This design was run with modified .lib files in place of the original ASAP7 PDK's. Gate delays, capacitances and power were changed (see the excerpt below), so these are not the results of the original ASAP7. The PDK's .lef, .gds and wire RC files are unchanged.

**src/rtl/ex_mem_skid.sv**
```systemverilog
// EX/MEM elastic pipeline stage: two-entry skid buffer between execute and memory,
// with branch resolution on the ALU zero flag and a registered one-cycle redirect.
module ex_mem_skid #(
  parameter int DATA_W = 32,
  parameter int REG_W  = 5
) (
  input  logic              clk,
  input  logic              reset,
  input  logic              flush,
  input  logic              ex_valid,
  output logic              ex_ready,
  input  logic [DATA_W-1:0] ex_alu_out,
  input  logic              ex_zero,
  input  logic [DATA_W-1:0] ex_store_data,
  input  logic [REG_W-1:0]  ex_rd,
  input  logic              ex_reg_write,
  input  logic              ex_mem_read,
  input  logic              ex_mem_write,
  input  logic              ex_branch,
  input  logic [DATA_W-1:0] ex_branch_target,
  output logic              mem_valid,
  input  logic              mem_ready,
  output logic [DATA_W-1:0] mem_alu_out,
  output logic [DATA_W-1:0] mem_store_data,
  output logic [REG_W-1:0]  mem_rd,
  output logic              mem_reg_write,
  output logic              mem_mem_read,
  output logic              mem_mem_write,
  output logic              branch_taken,
  output logic [DATA_W-1:0] branch_target
);

  typedef enum logic [1:0] {EMPTY, ONE, TWO} state_t;

  typedef struct packed {
    logic [DATA_W-1:0] alu;
    logic [DATA_W-1:0] sd;
    logic [REG_W-1:0]  rd;
    logic              rw;
    logic              mr;
    logic              mw;
  } beat_t;

  state_t            state_q, state_d;
  beat_t             main_q, main_d, skid_q, skid_d, in_beat;
  logic              mem_valid_q, mem_valid_d;
  logic              ex_ready_q, ex_ready_d;
  logic              br_taken_q, br_taken_d;
  logic [DATA_W-1:0] br_target_q, br_target_d;
  logic              accept, drain;

  assign accept = ex_valid & ex_ready_q;
  assign drain  = mem_valid_q & mem_ready;

  // x0 is hardwired zero, so a write to it is squashed at capture
  assign in_beat = '{alu: ex_alu_out, sd: ex_store_data, rd: ex_rd,
                     rw: ex_reg_write & (ex_rd != '0),
                     mr: ex_mem_read, mw: ex_mem_write};

  always_comb begin
    state_d     = state_q;
    main_d      = main_q;
    skid_d      = skid_q;
    br_taken_d  = 1'b0;
    br_target_d = br_target_q;
    if (flush) begin
      state_d = EMPTY;
    end else begin
      if (accept && ex_branch && ex_zero) begin
        br_taken_d  = 1'b1;
        br_target_d = ex_branch_target;
      end
      unique case (state_q)
        EMPTY: begin
          if (accept) begin
            main_d  = in_beat;
            state_d = ONE;
          end
        end
        ONE: begin
          if (accept && drain) begin
            main_d = in_beat;
          end else if (accept) begin
            skid_d  = in_beat;
            state_d = TWO;
          end else if (drain) begin
            state_d = EMPTY;
          end
        end
        TWO: begin
          if (drain) begin
            main_d  = skid_q;
            state_d = ONE;
          end
        end
        default: state_d = EMPTY;
      endcase
    end
    mem_valid_d = (state_d != EMPTY);
    ex_ready_d  = (state_d != TWO);
  end

  always_ff @(posedge clk or posedge reset) begin
    if (reset) begin
      state_q     <= EMPTY;
      main_q      <= '0;
      skid_q      <= '0;
      mem_valid_q <= 1'b0;
      ex_ready_q  <= 1'b1;
      br_taken_q  <= 1'b0;
      br_target_q <= '0;
    end else begin
      state_q     <= state_d;
      main_q      <= main_d;
      skid_q      <= skid_d;
      mem_valid_q <= mem_valid_d;
      ex_ready_q  <= ex_ready_d;
      br_taken_q  <= br_taken_d;
      br_target_q <= br_target_d;
    end
  end

  assign ex_ready       = ex_ready_q;
  assign mem_valid      = mem_valid_q;
  assign mem_alu_out    = main_q.alu;
  assign mem_store_data = main_q.sd;
  assign mem_rd         = main_q.rd;
  assign mem_reg_write  = main_q.rw;
  assign mem_mem_read   = main_q.mr;
  assign mem_mem_write  = main_q.mw;
  assign branch_taken   = br_taken_q;
  assign branch_target  = br_target_q;

endmodule

```
**config.mk**
```make
export PLATFORM = asap7
export DESIGN_NAME = ex_mem_skid
export DESIGN_NICKNAME = d
export VERILOG_FILES = /design/src/rtl/ex_mem_skid.sv
export SDC_FILE = /design/constraint.sdc
export NUM_CORES = 1
export LEC_CHECK = 0
export BUFFER_PORTS_ARGS = -buffer_cell BUFx2_ASAP7_75t_R
export CORE_MARGIN = 0.75
export CORE_UTILIZATION = 45
export CORNER = TC
export DETAILED_ROUTE_END_ITERATION = 6
export GPL_TIMING_DRIVEN = 0
export PLACE_DENSITY_LB_ADDON = 0.12
export SLEW_MARGIN = 10
export SYNTH_ARGS = -nofsm -noshare
export SYNTH_HDL_FRONTEND = slang
export SYNTH_SLANG_ARGS = --single-unit
export TC_NLDM_LIB_FILES = /design/modified/asap7sc7p5t_AO_RVT_TT_nldm_211120.lib /design/modified/asap7sc7p5t_INVBUF_RVT_TT_nldm_220122.lib /design/modified/asap7sc7p5t_OA_RVT_TT_nldm_211120.lib /design/modified/asap7sc7p5t_SIMPLE_RVT_TT_nldm_211120.lib /design/modified/asap7sc7p5t_SEQ_RVT_TT_nldm_220123.lib
```
**constraint.sdc**
```tcl
# times in ps, capacitances in fF
create_clock -name clk -period 850 [get_ports clk]
set_input_delay 85 -clock clk [delete_from_list [all_inputs] [get_ports clk]]
set_output_delay 85 -clock clk [all_outputs]
set_load 2 [all_outputs]
```
**asap7_excerpts/config.mk**
```make
# Excerpt of asap7/config.mk
# A value set with ?= is a default, which the design's own settings replace.
export DONT_USE_CELLS          = *x1p*_ASAP7* *xp*_ASAP7*
export DONT_USE_CELLS          += SDF* ICG*
export IO_PLACER_H             ?= M4
export IO_PLACER_V             ?= M5
export MIN_ROUTING_LAYER       ?= M2
export MIN_CLK_ROUTING_LAYER   ?= M4
export MAX_ROUTING_LAYER       ?= M7
```
**asap7_excerpts/tech.lef**
```lef
# Excerpt of asap7/lef/asap7_tech_1x_201209.lef
LAYER M2
  TYPE ROUTING ;
  DIRECTION HORIZONTAL ;
  WIDTH 0.018 ;
  PITCH 0.045 0.036 ;
END M2
LAYER M3
  TYPE ROUTING ;
  DIRECTION VERTICAL ;
  PITCH 0.036 ;
  WIDTH 0.018 ;
END M3
LAYER M4
  TYPE ROUTING ;
  DIRECTION HORIZONTAL ;
  PITCH 0.048 ;
  WIDTH 0.024 ;
END M4
LAYER M5
  TYPE ROUTING ;
  DIRECTION VERTICAL ;
  PITCH 0.048 ;
  WIDTH 0.024 ;
END M5
LAYER M6
  TYPE ROUTING ;
  DIRECTION HORIZONTAL ;
  PITCH 0.064 ;
  WIDTH 0.032 ;
END M6
LAYER M7
  TYPE ROUTING ;
  DIRECTION VERTICAL ;
  PITCH 0.064 ;
  WIDTH 0.032 ;
  TYPE ROUTING ;
  DIRECTION VERTICAL ;
END M7
# Excerpt of asap7/lef/asap7sc7p5t_28_R_1x_220121a.lef
SITE asap7sc7p5t
  CLASS CORE ;
  SIZE 0.054 BY 0.270 ;
END asap7sc7p5t
```
**asap7_excerpts/setRC.tcl**
```tcl
# Excerpt of asap7/setRC.tcl
# kohm/um and fF/um, for estimates until the routed wires are extracted.
set_layer_rc -layer M2 -resistance 4.62311E-02 -capacitance 1.84542E-01
set_layer_rc -layer M3 -resistance 3.63251E-02 -capacitance 1.53955E-01
set_layer_rc -layer M4 -resistance 2.03083E-02 -capacitance 1.89434E-01
set_layer_rc -layer M5 -resistance 1.93005E-02 -capacitance 1.71593E-01
set_layer_rc -layer M6 -resistance 1.18619E-02 -capacitance 1.76146E-01
set_layer_rc -layer M7 -resistance 1.25311E-02 -capacitance 1.47030E-01
set_wire_rc -signal -resistance 3.23151E-02 -capacitance 1.73323E-01
set_wire_rc -clock -resistance 5.13971E-02 -capacitance 1.44549E-01
```
**asap7_excerpts/modified/cells.lib**
```liberty
/* Modified .lib (not the original ASAP7 values) */
/* Excerpt of the modified library that the flow read. Cells: for some kinds of gate, the type with
   the most total area after synthesis (run 1). Some cells of the worst setup path after synthesis
   (run 1) are included. Some of that path's arcs have their delay table, with only the index points
   near the path's slews and loads. The other tables are samples, cut to their first index points.
   All files have the units and conditions of the first. Everything else is left out. */
/* /design/modified/asap7sc7p5t_AO_RVT_TT_nldm_211120.lib (modified) */
library (asap7sc7p5t_AO_RVT_TT_nldm_211120) {
  delay_model : table_lookup;
  capacitive_load_unit (1,ff);
  leakage_power_unit : "1pW";
  time_unit : "1ps";
  voltage_unit : "1V";
  nom_voltage : 0.7;
  lu_table_template (delay_template_7x7_x1) {
    variable_1 : input_net_transition;
    variable_2 : total_output_net_capacitance;
  }
  power_lut_template (power_template_7x7_x1) {
    variable_1 : input_transition_time;
    variable_2 : total_output_net_capacitance;
  }
  cell (AO21x1_ASAP7_75t_R) {
    area : 0.08748;
    leakage_power () {
      value : 197.773;
    }
    pin (Y) {
      direction : output;
      function : "(A1 * A2) + (B)";
      timing () {
        related_pin : "A1";
        timing_sense : positive_unate;
        timing_type : combinational;
        cell_rise (delay_template_7x7_x1) {
          index_1 ("5, 10");
          index_2 ("0.72, 1.44");
          values ( \
            "15.4822, 18.521", \
            "16.511, 19.5483" \
          );
        }
      }
      internal_power () {
        related_pin : "B";
        when : "(!A1 * !A2)";
        rise_power (power_template_7x7_x1) {
          index_1 ("5, 10");
          index_2 ("0.72, 1.44");
          values ( \
            "0.057611, 0.0599218", \
            "0.0552398, 0.0574201" \
          );
        }
      }
    }
    pin (A1) {
      direction : input;
      capacitance : 0.405898;
    }
    pin (A2) {
      direction : input;
      capacitance : 0.416115;
    }
    pin (B) {
      direction : input;
      capacitance : 0.416638;
    }
  }
}
/* /design/modified/asap7sc7p5t_INVBUF_RVT_TT_nldm_220122.lib (modified) */
library (asap7sc7p5t_INVBUF_RVT_TT_nldm_211120) {
  lu_table_template (delay_template_7x7_x1) {
    variable_1 : input_net_transition;
    variable_2 : total_output_net_capacitance;
  }
  cell (BUFx3_ASAP7_75t_R) {
    area : 0.08748;
    leakage_power () {
      value : 188.265;
    }
    pin (Y) {
      direction : output;
      function : "A";
    }
    pin (A) {
      direction : input;
      capacitance : 0.503672;
    }
  }
  cell (BUFx6f_ASAP7_75t_R) {
    area : 0.1458;
    pin (Y) {
      direction : output;
      function : "A";
      timing () {
        related_pin : "A";
        timing_sense : positive_unate;
        timing_type : combinational;
        cell_fall (delay_template_7x7_x1) {
          index_1 ("5, 10, 20");
          index_2 ("2.88, 5.76, 11.52");
          values ( \
            "10.9405, 12.492, 15.0862", \
            "12.2032, 13.756, 16.3555", \
            "14.6697, 16.2004, 18.8002" \
          );
        }
      }
    }
    pin (A) {
      direction : input;
      capacitance : 0.962296;
    }
  }
  cell (INVx1_ASAP7_75t_R) {
    area : 0.04374;
    leakage_power () {
      value : 42.9734;
    }
    pin (Y) {
      direction : output;
      function : "!A";
    }
    pin (A) {
      direction : input;
      capacitance : 0.626127;
    }
  }
  cell (INVx2_ASAP7_75t_R) {
    area : 0.05832;
    pin (Y) {
      direction : output;
      function : "!A";
      timing () {
        related_pin : "A";
        timing_sense : negative_unate;
        timing_type : combinational;
        cell_fall (delay_template_7x7_x1) {
          index_1 ("5, 10");
          index_2 ("1.44, 2.88");
          values ( \
            "6.64028, 9.42107", \
            "8.47929, 11.4137" \
          );
        }
      }
    }
    pin (A) {
      direction : input;
      capacitance : 1.20474;
    }
  }
}
/* /design/modified/asap7sc7p5t_OA_RVT_TT_nldm_211120.lib (modified) */
library (asap7sc7p5t_OA_RVT_TT_nldm_211120) {
  lu_table_template (delay_template_7x7_x1) {
    variable_1 : input_net_transition;
    variable_2 : total_output_net_capacitance;
  }
  power_lut_template (power_template_7x7_x1) {
    variable_1 : input_transition_time;
    variable_2 : total_output_net_capacitance;
  }
  cell (OA21x2_ASAP7_75t_R) {
    area : 0.10206;
    leakage_power () {
      value : 140.479;
    }
    pin (Y) {
      direction : output;
      function : "(A1 * B) + (A2 * B)";
      timing () {
        related_pin : "A2";
        timing_sense : positive_unate;
        timing_type : combinational;
        cell_fall (delay_template_7x7_x1) {
          index_1 ("5, 10");
          index_2 ("1.44, 2.88");
          values ( \
            "26.3621, 30.1952", \
            "27.8752, 31.7208" \
          );
        }
      }
      internal_power () {
        related_pin : "B";
        when : "(!A1 * A2)";
        rise_power (power_template_7x7_x1) {
          index_1 ("5, 10, 20");
          index_2 ("1.44, 2.88, 5.76");
          values ( \
            "0.114993, 0.12055, 0.126188", \
            "0.112542, 0.117931, 0.123713", \
            "0.109771, 0.112267, 0.118546" \
          );
        }
      }
    }
    pin (A1) {
      direction : input;
      capacitance : 0.571325;
    }
    pin (A2) {
      direction : input;
      capacitance : 0.602438;
    }
    pin (B) {
      direction : input;
      capacitance : 0.589834;
    }
  }
}
/* /design/modified/asap7sc7p5t_SIMPLE_RVT_TT_nldm_211120.lib (modified) */
library (asap7sc7p5t_SIMPLE_RVT_TT_nldm_211120) {
  lu_table_template (delay_template_7x7_x1) {
    variable_1 : input_net_transition;
    variable_2 : total_output_net_capacitance;
  }
  cell (AND2x2_ASAP7_75t_R) {
    area : 0.08748;
    leakage_power () {
      value : 235.164;
    }
    pin (Y) {
      direction : output;
      function : "(A * B)";
      timing () {
        related_pin : "A";
        timing_sense : positive_unate;
        timing_type : combinational;
        cell_rise (delay_template_7x7_x1) {
          index_1 ("5, 10, 20");
          index_2 ("1.44, 2.88");
          values ( \
            "18.6405, 22.0778", \
            "19.8025, 23.2294", \
            "22.017, 25.4381" \
          );
        }
      }
    }
    pin (A) {
      direction : input;
      capacitance : 0.376994;
    }
    pin (B) {
      direction : input;
      capacitance : 0.410531;
    }
  }
  cell (NAND2x1_ASAP7_75t_R) {
    area : 0.08748;
    leakage_power () {
      value : 84.849;
    }
    pin (Y) {
      direction : output;
      function : "(!A) + (!B)";
      timing () {
        related_pin : "A";
        timing_sense : negative_unate;
        timing_type : combinational;
        cell_rise (delay_template_7x7_x1) {
          index_1 ("5, 10");
          index_2 ("0.72, 1.44, 2.88");
          values ( \
            "6.95266, 8.93867, 12.8123", \
            "8.10197, 10.1532, 14.0139" \
          );
        }
      }
    }
    pin (A) {
      direction : input;
      capacitance : 0.782245;
    }
    pin (B) {
      direction : input;
      capacitance : 0.782361;
    }
  }
  cell (NOR2x1_ASAP7_75t_R) {
    area : 0.08748;
    leakage_power () {
      value : 67.2915;
    }
    pin (Y) {
      direction : output;
      function : "(!A * !B)";
      timing () {
        related_pin : "A";
        timing_sense : negative_unate;
        timing_type : combinational;
        cell_rise (delay_template_7x7_x1) {
          index_1 ("5, 10");
          index_2 ("0.72, 1.44, 2.88");
          values ( \
            "7.21701, 9.39869, 13.6966", \
            "8.38622, 10.5851, 14.9054" \
          );
        }
      }
    }
    pin (A) {
      direction : input;
      capacitance : 0.720979;
    }
    pin (B) {
      direction : input;
      capacitance : 0.73237;
    }
  }
  cell (OR2x2_ASAP7_75t_R) {
    area : 0.08748;
    leakage_power () {
      value : 207.257;
    }
    pin (Y) {
      direction : output;
      function : "(A) + (B)";
    }
    pin (A) {
      direction : input;
      capacitance : 0.395239;
    }
    pin (B) {
      direction : input;
      capacitance : 0.406196;
    }
  }
  cell (OR4x1_ASAP7_75t_R) {
    area : 0.10206;
    pin (Y) {
      direction : output;
      function : "(A) + (B) + (C) + (D)";
      timing () {
        related_pin : "D";
        timing_sense : positive_unate;
        timing_type : combinational;
        cell_fall (delay_template_7x7_x1) {
          index_1 ("5, 10");
          index_2 ("0.72, 1.44");
          values ( \
            "26.4053, 29.3363", \
            "27.1329, 30.0548" \
          );
        }
      }
    }
    pin (A) {
      direction : input;
      capacitance : 0.465016;
    }
    pin (B) {
      direction : input;
      capacitance : 0.430447;
    }
    pin (C) {
      direction : input;
      capacitance : 0.427266;
    }
    pin (D) {
      direction : input;
      capacitance : 0.442441;
    }
  }
  cell (TIEHIx1_ASAP7_75t_R) {
    area : 0.04374;
    leakage_power () {
      value : 1.06097;
    }
    pin (H) {
      direction : output;
      function : "1";
    }
  }
}
/* /design/modified/asap7sc7p5t_SEQ_RVT_TT_nldm_220123.lib (modified) */
library (asap7sc7p5t_SEQ_RVT_TT_nldm_220123) {
  lu_table_template (delay_template_7x7) {
    variable_1 : input_net_transition;
    variable_2 : total_output_net_capacitance;
  }
  power_lut_template (passive_power_template_7x1) {
    variable_1 : input_transition_time;
  }
  cell (DFFASRHQNx1_ASAP7_75t_R) {
    area : 0.37908;
    leakage_power () {
      value : 409.748;
    }
    pin (QN) {
      direction : output;
      function : "IQN";
      timing () {
        related_pin : "CLK";
        timing_sense : non_unate;
        timing_type : rising_edge;
        cell_rise (delay_template_7x7) {
          index_1 ("5, 10");
          index_2 ("0.72, 1.44, 2.88");
          values ( \
            "54.876, 60.4257, 69.5517", \
            "56.7214, 62.2693, 71.4015" \
          );
        }
      }
    }
    pin (CLK) {
      direction : input;
      capacitance : 0.342545;
      internal_power () {
        when : "(!D * !RESETN * !SETN * !QN)";
        rise_power (passive_power_template_7x1) {
          index_1 ("5, 10");
          values ( \
            "0.283035, 0.279954" \
          );
        }
      }
    }
    pin (D) {
      direction : input;
      capacitance : 0.415642;
    }
    pin (RESETN) {
      direction : input;
      capacitance : 0.547445;
    }
    pin (SETN) {
      direction : input;
      capacitance : 0.798793;
    }
    ff (IQN,IQNN) {
      clear : "!SETN";
      clocked_on : "CLK";
      next_state : "!D";
      preset : "!RESETN";
    }
  }
}
```
Results with the modified .lib:
After elaboration in Yosys (flattened, before gate mapping). Cells that the tools add are included.

Register bits: 181. Input port bits: 111. Output and inout port bits: 107. Logic and storage cells: 51.

Eq/ne operators: 6. Multiplexer cells: 13. Bitwise gates (word level): 5. Reductions and logical operators: 10.

Operators by type and width (count): two-way mux 72 bit (3); case mux 72 bit (3 select lines) (1); two-way mux 2 bit (6); != test 2 bit (second input constant) (4); case mux 2 bit (3 select lines) (1); AND reduction 5 bit (1); nonzero test 5 bit (1); AND reduction 4 bit (1); bitwise AND 1 bit (3); logical AND 1 bit (3); nonzero test 3 bit (1); equality test 2 x 1 -> 1 bit (second input constant) (1); equality test 2 bit (second input constant) (1); zero test 2 bit (1); two-way mux 1 bit (2); inverter 1 bit (2); AND reduction 2 bit (1); nonzero test 2 bit (1).

Longest topological paths before layout. Gate-level depths: netlist (run 1).

Depth after elaboration: 7. Depth in mapped cells: 9. Depth with buffers taken out: 5.

Least setup slack after synthesis (run 1). No wires, ideal clock.

Path kind: input to register. Start point: input mem_ready. End point: register main_q (netlist bit mem_alu_out[0]). Setup time: 19.3 ps. Arrival: 217.8 ps. Required time: 830.7 ps. Slack: 612.9 ps. Cell stages on the path: 9. Path buffers: 4. Cells stage by stage: INVx2 > OA21x2 > OR4x1 > BUFx6f > INVx3 > BUFx6f > BUFx6f > AO21x1 > BUFx3.

Longest elaborated chain between the ends: 4. Elaborated cells on any way between the ends: 5. Those cells by class: eq/ne (2); bitwise (1); reduce/logical (2).

RTL lines: start: declaration (RTL line 22) `input logic mem_ready,`; bitwise AND 1 bit (*) (RTL line 53) `assign drain = mem_valid_q & mem_ready;`; logical AND 1 bit (RTL line 81) `if (accept && drain) begin`; != test 2 bit (no line); AND reduction 5 bit (no line) (*); end signal: assignment (RTL line 114) `main_q <= main_d;`; end: declaration (RTL line 45) `beat_t main_q, main_d, skid_q, skid_d, in_beat;`.

Mark *: on every way between the ends. The rest lies on a longest branch, timed or not. A chain may end at the register's enable or synchronous reset.

Worst setup path in the final report (run 1).
Start point: register state_q[0]. End point: register main_q (netlist bit mem_alu_out[24]).

Longest elaborated chain between the ends: 3. Elaborated cells on any way between the ends: 9. Those cells by class: eq/ne (5); mux (1); reduce/logical (3).

RTL lines: start: declaration (RTL line 44) `state_t state_q, state_d;`; start signal: assignment (RTL line 113) `state_q <= state_d;`; equality test 2 x 1 -> 1 bit, or another cell as far along (RTL line 73) `unique case (state_q)`; != test 2 bit (no line) or nonzero test 3 bit (tied branches); AND reduction 5 bit (no line).

Several ways; a longest one is shown, not always the timed one.

The excerpt's cells in the synthesized netlist (run 1).
Cells by type: DFFASRHQNx1 (count 181, area of all instances 68.613 µm²); AO21x1 (count 143, area of all instances 12.510 µm²); OA21x2 (count 107, area of all instances 10.920 µm²); BUFx3 (count 76, area of all instances 6.648 µm²); NAND2x1 (count 75, area of all instances 6.561 µm²); AND2x2 (count 72, area of all instances 6.299 µm²); NOR2x1 (count 72, area of all instances 6.299 µm²); INVx1 (count 107, area of all instances 4.680 µm²); BUFx6f (count 22, area of all instances 3.208 µm²); OR2x2 (count 33, area of all instances 2.887 µm²); OR4x1 (count 3, area of all instances 0.306 µm²); INVx2 (count 4, area of all instances 0.233 µm²); TIEHIx1 (count 1, area of all instances 0.044 µm²); types not in the excerpt (7) (count 39, area of all instances 3.251 µm²); all cells (count 935, area of all instances 132.459 µm²).

Slew, load and delay along the worst setup path after synthesis (run 1). No wires, ideal clock.

Path kind: input to register. Arrival at the input port: 85.0 ps.

Arcs: INVx2 (pins A -> Y, edge in and out rise -> fall, input slew 0.0 ps, load capacitance 1.70 fF, cell delay 5.3 ps); OA21x2 (pins A2 -> Y, edge in and out fall -> fall, input slew 7.0 ps, load capacitance 0.44 fF, cell delay 24.3 ps); OR4x1 (pins D -> Y, edge in and out fall -> fall, input slew 9.7 ps, load capacitance 0.96 fF, cell delay 28.1 ps); BUFx6f (pins A -> Y, edge in and out fall -> fall, input slew 11.4 ps, load capacitance 9.34 fF, cell delay 15.7 ps); INVx3 (pins A -> Y, edge in and out fall -> rise, input slew 10.6 ps, load capacitance 1.39 fF, cell delay 8.6 ps); BUFx6f (pins A -> Y, edge in and out rise -> rise, input slew 8.8 ps, load capacitance 7.37 fF, cell delay 13.5 ps); BUFx6f (pins A -> Y, edge in and out rise -> rise, input slew 10.4 ps, load capacitance 4.06 fF, cell delay 12.1 ps); AO21x1 (pins A1 -> Y, edge in and out rise -> rise, input slew 7.1 ps, load capacitance 0.50 fF, cell delay 15.0 ps); BUFx3 (pins A -> Y, edge in and out rise -> rise, input slew 8.4 ps, load capacitance 0.42 fF, cell delay 10.2 ps).

Arrival: 217.8 ps. Required time: 830.7 ps. Slack: 612.9 ps.

Results with the modified .lib:
==> impl_summary.md, run 1 <==
Run status
The flow ran to the end, and the final reports show no timing, DRC or antenna violations.

Clocking
TritonCTS created 17 clock buffers. In this run, post-CTS repair resized a total of 0 instances. The clock latency on the worst-skew pair is 53 ps.

CTS built an H-tree with a depth of 4. After clock tree synthesis, the flow added hold-fix buffers numbering 0. The number of buffers inserted by post-CTS setup repair is 0. The cell at the root of the clock tree is BUFx4_ASAP7_75t_R. The clock-pin transition on the worst setup and hold timing paths is 14 ps. TritonCTS built the clock tree. The clock passes through at most 2 buffers. The number of sinks driven by the clock tree is 181.

Setup path
The critical path goes through INVx2, OA31x2, OR4x1, BUFx6f, INVx3, BUFx6f, BUFx6f, AO21x1, BUFx3. The cell family with the largest share of critical-path delay is buffers and inverters. The number of cells on the worst reg-to-reg path is 9. The critical path's largest stage delay is 74 ps. The register-to-register setup slack is 595 ps. The largest fanout on the critical path is 10. STA puts the critical path data arrival time at 288 ps. The data required time at the worst endpoint is 882 ps. The worst setup path startpoint is state_q[0].

Counting buffers and inverters, the worst setup path is 9 cells deep. Together, buffers and inverters on the worst path number 6. The critical path ends at mem_alu_out[24].

For this design, the slowest cell found on the critical path is DFFASRHQNx1_ASAP7_75t_R. The setup path with the least slack is of type flop to flop. The most frequent cell on the critical path is BUFx6f_ASAP7_75t_R. The kind of end point of the critical path is a flop. The end of the worst register-to-register path is mem_alu_out[24]. The sort of element at the start of the critical path is a flop.

The startpoint of the worst register-to-register path is state_q[0].

Routing
The number of search-and-repair iterations in the first detailed-routing pass is 3. After detailed routing, the number of vias per cell comes to 6.11. After detailed routing, the M3 layer carries 1230 um of wire.

The number of antenna-violating nets in the routed design is 0. After detailed routing, the average wire length per cell comes to 1.83 um. For this block, the initial DRC count from the detailed router was 127. The number of DRC violations after detailed routing is 0.

In the final routing, the length of wire on M2 measures 1100 um. The total M4 wirelength after detailed routing is 250 um. Wires add up to 2730 um. The total number of vias is 9123.

Yosys
After synthesis, the largest family of logic cells by area is compound AO/OA/AOI/OAI gates. The number of warnings printed during yosys synthesis is 1. By area the synthesized netlist is led by DFFASRHQNx1_ASAP7_75t_R, AO21x1_ASAP7_75t_R, OA21x2_ASAP7_75t_R. The commonest cells after synthesis are DFFASRHQNx1_ASAP7_75t_R, AO21x1_ASAP7_75t_R, INVx1_ASAP7_75t_R, OA21x2_ASAP7_75t_R, BUFx3_ASAP7_75t_R. The synthesized design spends more area on one cell type than any other, namely DFFASRHQNx1_ASAP7_75t_R. After Yosys synthesis, and, or, nand and nor cells account for 17.2% of the synthesized area. After Yosys synthesis, XOR and XNOR cells account for 0% of the synthesized area.

The cell with the most instances after synthesis is DFFASRHQNx1_ASAP7_75t_R. For this run, the leading register cell type out of synthesis is DFFASRHQNx1_ASAP7_75t_R. The fraction of registers with async set or reset after synthesis is 100%. The sequential fraction of the synthesis area is 51.8%.

The adder-cell share of the synthesized area is 0%. The synthesized netlist contains 20 unique library cells. Averaged over all synthesized cells, the footprint is 0.142 um^2. The number of synthesized register bits is 181. Summing the areas of all compound-gate instances in the mapped netlist gives 18.1% of the synthesized area.

The top cell type by area accounts for 51.8% of the synthesized area. The post-synthesis cell count is 935. The cell area after technology mapping is 132 um^2.

Timing
For this run, the top clock speed supported by timing is 3920 MHz. The slew at the pin closest to its max-slew limit is 79.5 ps. In this run the tightest slew margin relative to its limit is 75.1%. The final setup violation count is 0. The count of pins over their slew limit is 0.

The time the worst path needs with I/O delays and setup is 255 ps. Setup repair after global routing left no endpoint under its margin. The clock arrives with 3.64 ps of skew. The fraction of the cycle the final worst path needs is 30.0%. The number of hold-slack violations in the final timing report was 0. Adding up every negative setup slack in the final design gives 0 ps.

Cells and area
Relative to the synthesized area, the layout overhead comes to 25.1%. The fraction of layout cells with a size suffix above 1 is 43.7%. 0 antenna diodes ended up in the layout.

The post-layout net count is 1465. At the end of the flow the core is filled with cells to 56.9%.

Floorplanning
The area of the placeable core is 291 um^2. During I/O placement, the number of pins put on the boundary was 218. In this run the horizontal extent of the chip is 18.7 um.

Measured along the y axis, the die boundary spans 18.7 um. The die footprint is 348 um^2. The initialized floorplan defines 63 standard-cell rows. The starting density of the core is 45.5%.

GRT
The first global-routing pass estimated 4250 um of wire. The overall global routing resource usage is 9.65%. The via count of the first global-routing pass is 8433.

The overall overflow remaining after global route is 0. The pin count of the biggest net entering global routing is 59.

Placed design
The count of port buffers added during placement is 217. At the end of routability-driven placement, the weighted congestion stood at 0.540. Summed over all nets, the half-perimeter wirelength after detailed placement is 1940 um.

Pwr
The highest ir drop seen on vdd is 2.02 mV. For this design the static power due to leakage is 141 nW. In this run the power density over the cells is 6160 nW/um^2.

Job
Max-cap violations in this run came to 0.

Hold path
In this run the worst hold path is classified as input pin to asynchronous set/reset pin.
-- registers in the layout, indices dropped and copies added, names as in the netlist --
register	count
branch_taken	1
mem_reg_write	1
ex_ready	1
state_q	2
branch_target	32
mem_mem_read	1
mem_store_data	32
mem_mem_write	1
mem_alu_out	32
mem_valid	1
skid_q	72
mem_rd	5
-- worst min path at each step --
stage | end | slack (ps) | cells past startpoint
floorplan | skid_q[67] | 68 | 2
global placement | skid_q[51] | 69 | 2
detailed placement | skid_q[70] | 69 | 2
CTS | skid_q[21] | 38 | 2
global route | skid_q[21] | 36 | 2
finish | skid_q[21] | 36 | 2
-- where the power goes --
| part | leakage [nW] | internal (mW) | switching [mW] |
|---|---|---|---|
| registers | 46.7 | 0.417 | 0.0492 |
| clock network | 6.20 | 0.101 | 0.0838 |
| logic | 88.2 | 0.213 | 0.156 |
-- worst reg2reg max path, delay by kind of cell (launching register included) --
family	cells	stage delay, ps
buffers and inverters	6	90
flip-flops	1	74
AO/OA/AOI/OAI	2	46
AND/OR/NAND/NOR	1	27
-- cell families (layout without fill, tap and decap cells) --
group | count (synthesis) | count (layout)
compound gates | 254 | 254
buf+inv | 239 | 491
flops | 181 | 181
other cells | 1 | 181
simple gates | 260 | 260
-- through the flow --
step	std cells	setup WS, ps	power (mW)	hold slack (ps)	cell area (um^2)
2_1_floorplan	1115	165	0.745	68.0	140
3_3_place_gp	1458	-86.6	0.839	69.4	160
3_5_place_dp	1461	582	0.840	69.4	161
4_1_cts	1493	596	1.03	38.0	166
5_1_grt	1493	585	1.06	35.7	166
6_report	1493	595	1.02	35.6	166
-- per-layer routing --
metal / global-route usage (%) / part of all wire [%] / vias to the layer above
M7: 0 / 0 / -
M6: 0 / 0 / 0
M5: 3.50 / 5.2 / 0
M4: 2.82 / 9.2 / 135
M3: 18.1 / 45 / 449
M2: 23.5 / 40 / 5039
M1: - / - / 3500
-- area by class of cell --
class	instances	area, um^2
Fill cell	1683	125
Sequential cell	181	68.6
Multi-Input combinational cell	514	46.8
Timing Repair Buffer	220	16.8
Buffer	125	11.9
Tie cell	181	7.92
Inverter	114	5.18
Clock buffer	19	3.75
Tap cell	126	3.67
Clock inverter	13	1.11
-- cells in the final DEF (no fill, tap or decap), types with 17 or more instances in the layout --
master                     n
BUFx2_ASAP7_75t_R        243
DFFASRHQNx1_ASAP7_75t_R  181
TIEHIx1_ASAP7_75t_R      181
AO21x1_ASAP7_75t_R       143
OA21x2_ASAP7_75t_R       107
INVx1_ASAP7_75t_R        106
BUFx3_ASAP7_75t_R         76
NAND2x1_ASAP7_75t_R       75
NOR2x1_ASAP7_75t_R        72
AND2x2_ASAP7_75t_R        72
OR2x2_ASAP7_75t_R         33
BUFx6f_ASAP7_75t_R        22
BUFx10_ASAP7_75t_R        17
(Power assumes the default switching activity.)
==> run 2, diff against run 1 <==
- clock period: 850 -> 205 ps (I/O delays scaled with it)
Results with the modified .lib:
==> run 2 against run 1 <==
- the run now ends with negative setup slack unresolved
- final area grew 16%
- final cell count grew 14%
- wire length grew 11%
- register-to-register slack lost 630 ps
- worst hold slack lost 33 ps
- via count grew 11%
- clock skew shrank 0.094 ps
- highest routed layer unchanged
==> impl_summary.md, run 2 (same netlist as run 1, synthesis figures left out) <==
Setup path
The critical path depth in cells was 9 (unchanged). The worst path buffer plus inverter count came to 5 (-1). STA classifies the critical path endpoint as a flop. The most critical setup path has its startpoint at state_q[1]. The critical path's largest stage delay is 68 ps (-6 ps). The data required time at the worst endpoint is 251 ps (-632 ps). The critical path goes through INVx3, OA31x2, OR4x1, BUFx6f, BUFx6f, BUFx6f, AND2x2, AO21x1, BUFx3. The worst setup path is launched from a flop. The end of the worst register-to-register path is mem_alu_out[27].

In this design, the largest share of critical-path delay is due to flip-flops. The startpoint of the worst register-to-register path is state_q[1]. The slowest cell on the critical path is DFFASRHQNx1_ASAP7_75t_R. The largest fanout on the critical path is 10 (unchanged).

The most frequent cell on the critical path is BUFx6f_ASAP7_75t_R. The critical path in this run is classified as flop to flop. The length in cells of the worst reg-to-reg path came to 9 (unchanged). The capturing instance or port of the critical path is mem_alu_out[27].

The arrival time at the worst endpoint was 284 ps (-4 ps). The register-to-register setup slack is -33 ps (-628 ps).

Timing
The final setup violation count is 156 (+156). The worst hold-check slack was 2.69 ps (-32.9 ps). The time the worst path needs with I/O delays and setup is 238 ps (-16.7 ps). The number of hold-slack violations in the final timing report is 0 (unchanged).

The slew at the pin closest to its max-slew limit came to 99.1 ps (+19.6 ps). The setup clock skew after layout was 3.54 ps (-0.0938 ps). The count of pins over their slew limit is 0 (unchanged).

The setup slack after layout was -33.5 ps (-628 ps). The fraction of the cycle the final worst path needs is 116% (+86 points). Setup repair after global routing could not meet its margin everywhere.

The relative slew slack is 69.0% (-6.1 points). The top achievable clock speed came to 4190 MHz (+7.0%).

Cells and area
The library cell used most frequently in the layout, excluding fill and tap cells, is BUFx2_ASAP7_75t_R. Relative to the synthesized area, the layout overhead comes to 45.7%. The fraction of layout cells with a size suffix above 1 was 56.1% (+12 points). The post-layout net count is 1680 (+15%). The count of antenna diodes in the layout came to 0 (unchanged). The total of fill cells in the finished design is 1578 (-6.2%). The area taken by flip-flops and latches is 68.6 um^2 (unchanged).

The most flop-heavy register is skid_q. The library cells used most frequently in the layout, excluding fill and tap cells, are BUFx2_ASAP7_75t_R, DFFASRHQNx1_ASAP7_75t_R, TIEHIx1_ASAP7_75t_R, AO21x1_ASAP7_75t_R, OA21x2_ASAP7_75t_R. The number of flip-flops in the largest register is 72 (unchanged).

The number of cells in the finished layout apart from fillers is 1708 (+14%). The area occupied by multi-input gates is 51.1 um^2 (+9.3%).

Pwr
The highest ir drop seen on vdd is 9.73 mV (+380%). The total design power came to 4.60 mW (+350%). The power density over cell area is 23800 nW/um^2 (+290%). The static power due to leakage is 182 nW (+29%).

GRT
The pin count of the biggest net entering global routing was 63 (+6.8%). The wire length of the first global-routing pass is 4750 um (+12%). The via count of the first global-routing pass is 9705 (+15%). The overall global routing resource usage is 10.6% (+0.97 points). The overall overflow remaining after global route is 0 (unchanged).

Clocking
The number of sinks driven by the clock tree is 181 (unchanged). The clock-pin transition on the worst setup and hold timing paths was 10 ps (-3 ps). The maximum number of buffers from clock root to sink is 2 (unchanged).

The number of H-tree levels is 4 (unchanged). The cell at the root of the clock tree is BUFx4_ASAP7_75t_R. The clock latency on the worst-skew pair was 54 ps (about the same).

The CTS buffer count is 17 (unchanged). TritonCTS built the clock tree.

Floorplanning
The die footprint is 348 um^2 (unchanged). The standard-cell row count is 63 (unchanged). The top-level port count came to 218 (unchanged). The die outline height was 18.7 um (unchanged). The die outline width is 18.7 um (unchanged).

The starting density of the core is 45.5% (unchanged). The area of the placeable core is 291 um^2 (unchanged).

Routing
The total detailed-routing wirelength came to 3020 um (+11%). The number of search-and-repair iterations in the first detailed-routing pass is 4 (+1). The via-per-instance ratio is 5.95 (-2.6%). The average wire per standard cell came to 1.77 um (-3.3%). The number of antenna-violating nets in the routed design is 0 (unchanged). The number of DRC violations after detailed routing is 0 (unchanged). The initial DRC count is 126 (-0.79%). The total number of vias is 10.2k (+11%).

Run status
The checks that failed: negative setup slack. The run finished, with violations left.

Placed design
The final weighted congestion of routability-driven global placement is 0.547 (+1.4%). The total instance count after detailed placement came to 1461 (unchanged). The worst setup slack before clock tree synthesis is -43.8 ps (-625 ps). The count of port buffers added during placement is 217 (unchanged).

The half-perimeter wire length of the detailed placement result is 1980 um (+2.3%).

Hold path
The path category of the worst min-delay check is input pin to flop.

Job
The number of violations of the max-capacitance limit is 0 (unchanged).
## run 2: stage by stage
step           utilization, %  TNS (ps)  cell area [um^2]
6_report                 66.3     -3234               193
5_1_grt                  66.3     -4278               193
4_1_cts                  65.4     -3592               191
3_5_place_dp             57.2     -5049               166
3_3_place_gp             56.8     -8128               165
2_1_floorplan               -     -3141               146
## run 2: layout make-up
class / instances / area share, %
Clock inverter: 10 / 0.393
Clock buffer: 22 / 2.43
Tie cell: 181 / 4.10
Sequential cell: 181 / 35.5
Timing Repair Buffer: 441 / 19.5
Multi-Input combinational cell: 514 / 26.5
Tap cell: 126 / 1.90
Buffer: 119 / 6.94
Inverter: 114 / 2.70
## run 2: metal layers
metal | wire length [um] | track usage, % | share of wire [%]
M3 | 1480 | 21.4 | 49
M5 | 97 | 2.73 | 3.2
M4 | 294 | 3.03 | 9.7
M2 | 1140 | 25.2 | 38
M6 | 0 | 0 | 0
M7 | 0 | 0 | 0
## run 2: worst min-delay path by stage
| stage | endpoint | slack (ps) | startpoint | depth (start not counted) |
|---|---|---|---|---|
| final | skid_q[48] | 3 | ex_alu_out[8] | 3 |
| after global routing | skid_q[3] | 0.2 | ex_rd[0] | 3 |
| after CTS | skid_q[47] | 0.2 | ex_alu_out[7] | 3 |
| after detailed placement | branch_target[10] | 32 | reset | 2 |
| after global placement | skid_q[17] | 45 | ex_store_data[9] | 2 |
| after floorplan | state_q[1] | 30 | flush | 2 |
## run 2: timing repair
item / CTS / global route
hold endpoints to repair: 141 / 6
pin swaps: 7 / 7
endpoints found under the setup margin: 175 / 175
hold buffers: 170 / 6
setup buffers: 17 / 18
resized for setup: 65 / 51
gates cloned: 14 / 5
## run 2: report_power, final
part	internal (mW)	switching [mW]	total, mW
registers	1.73	0.266	2.00
clock network	0.520	0.337	0.857
logic	1.06	0.687	1.74
## run 2: tightest hold or removal path: cells and delay by family
kind,cells,cell delay [ps]
AO/OA/AOI/OAI,1,25
buffers and inverters,2,23
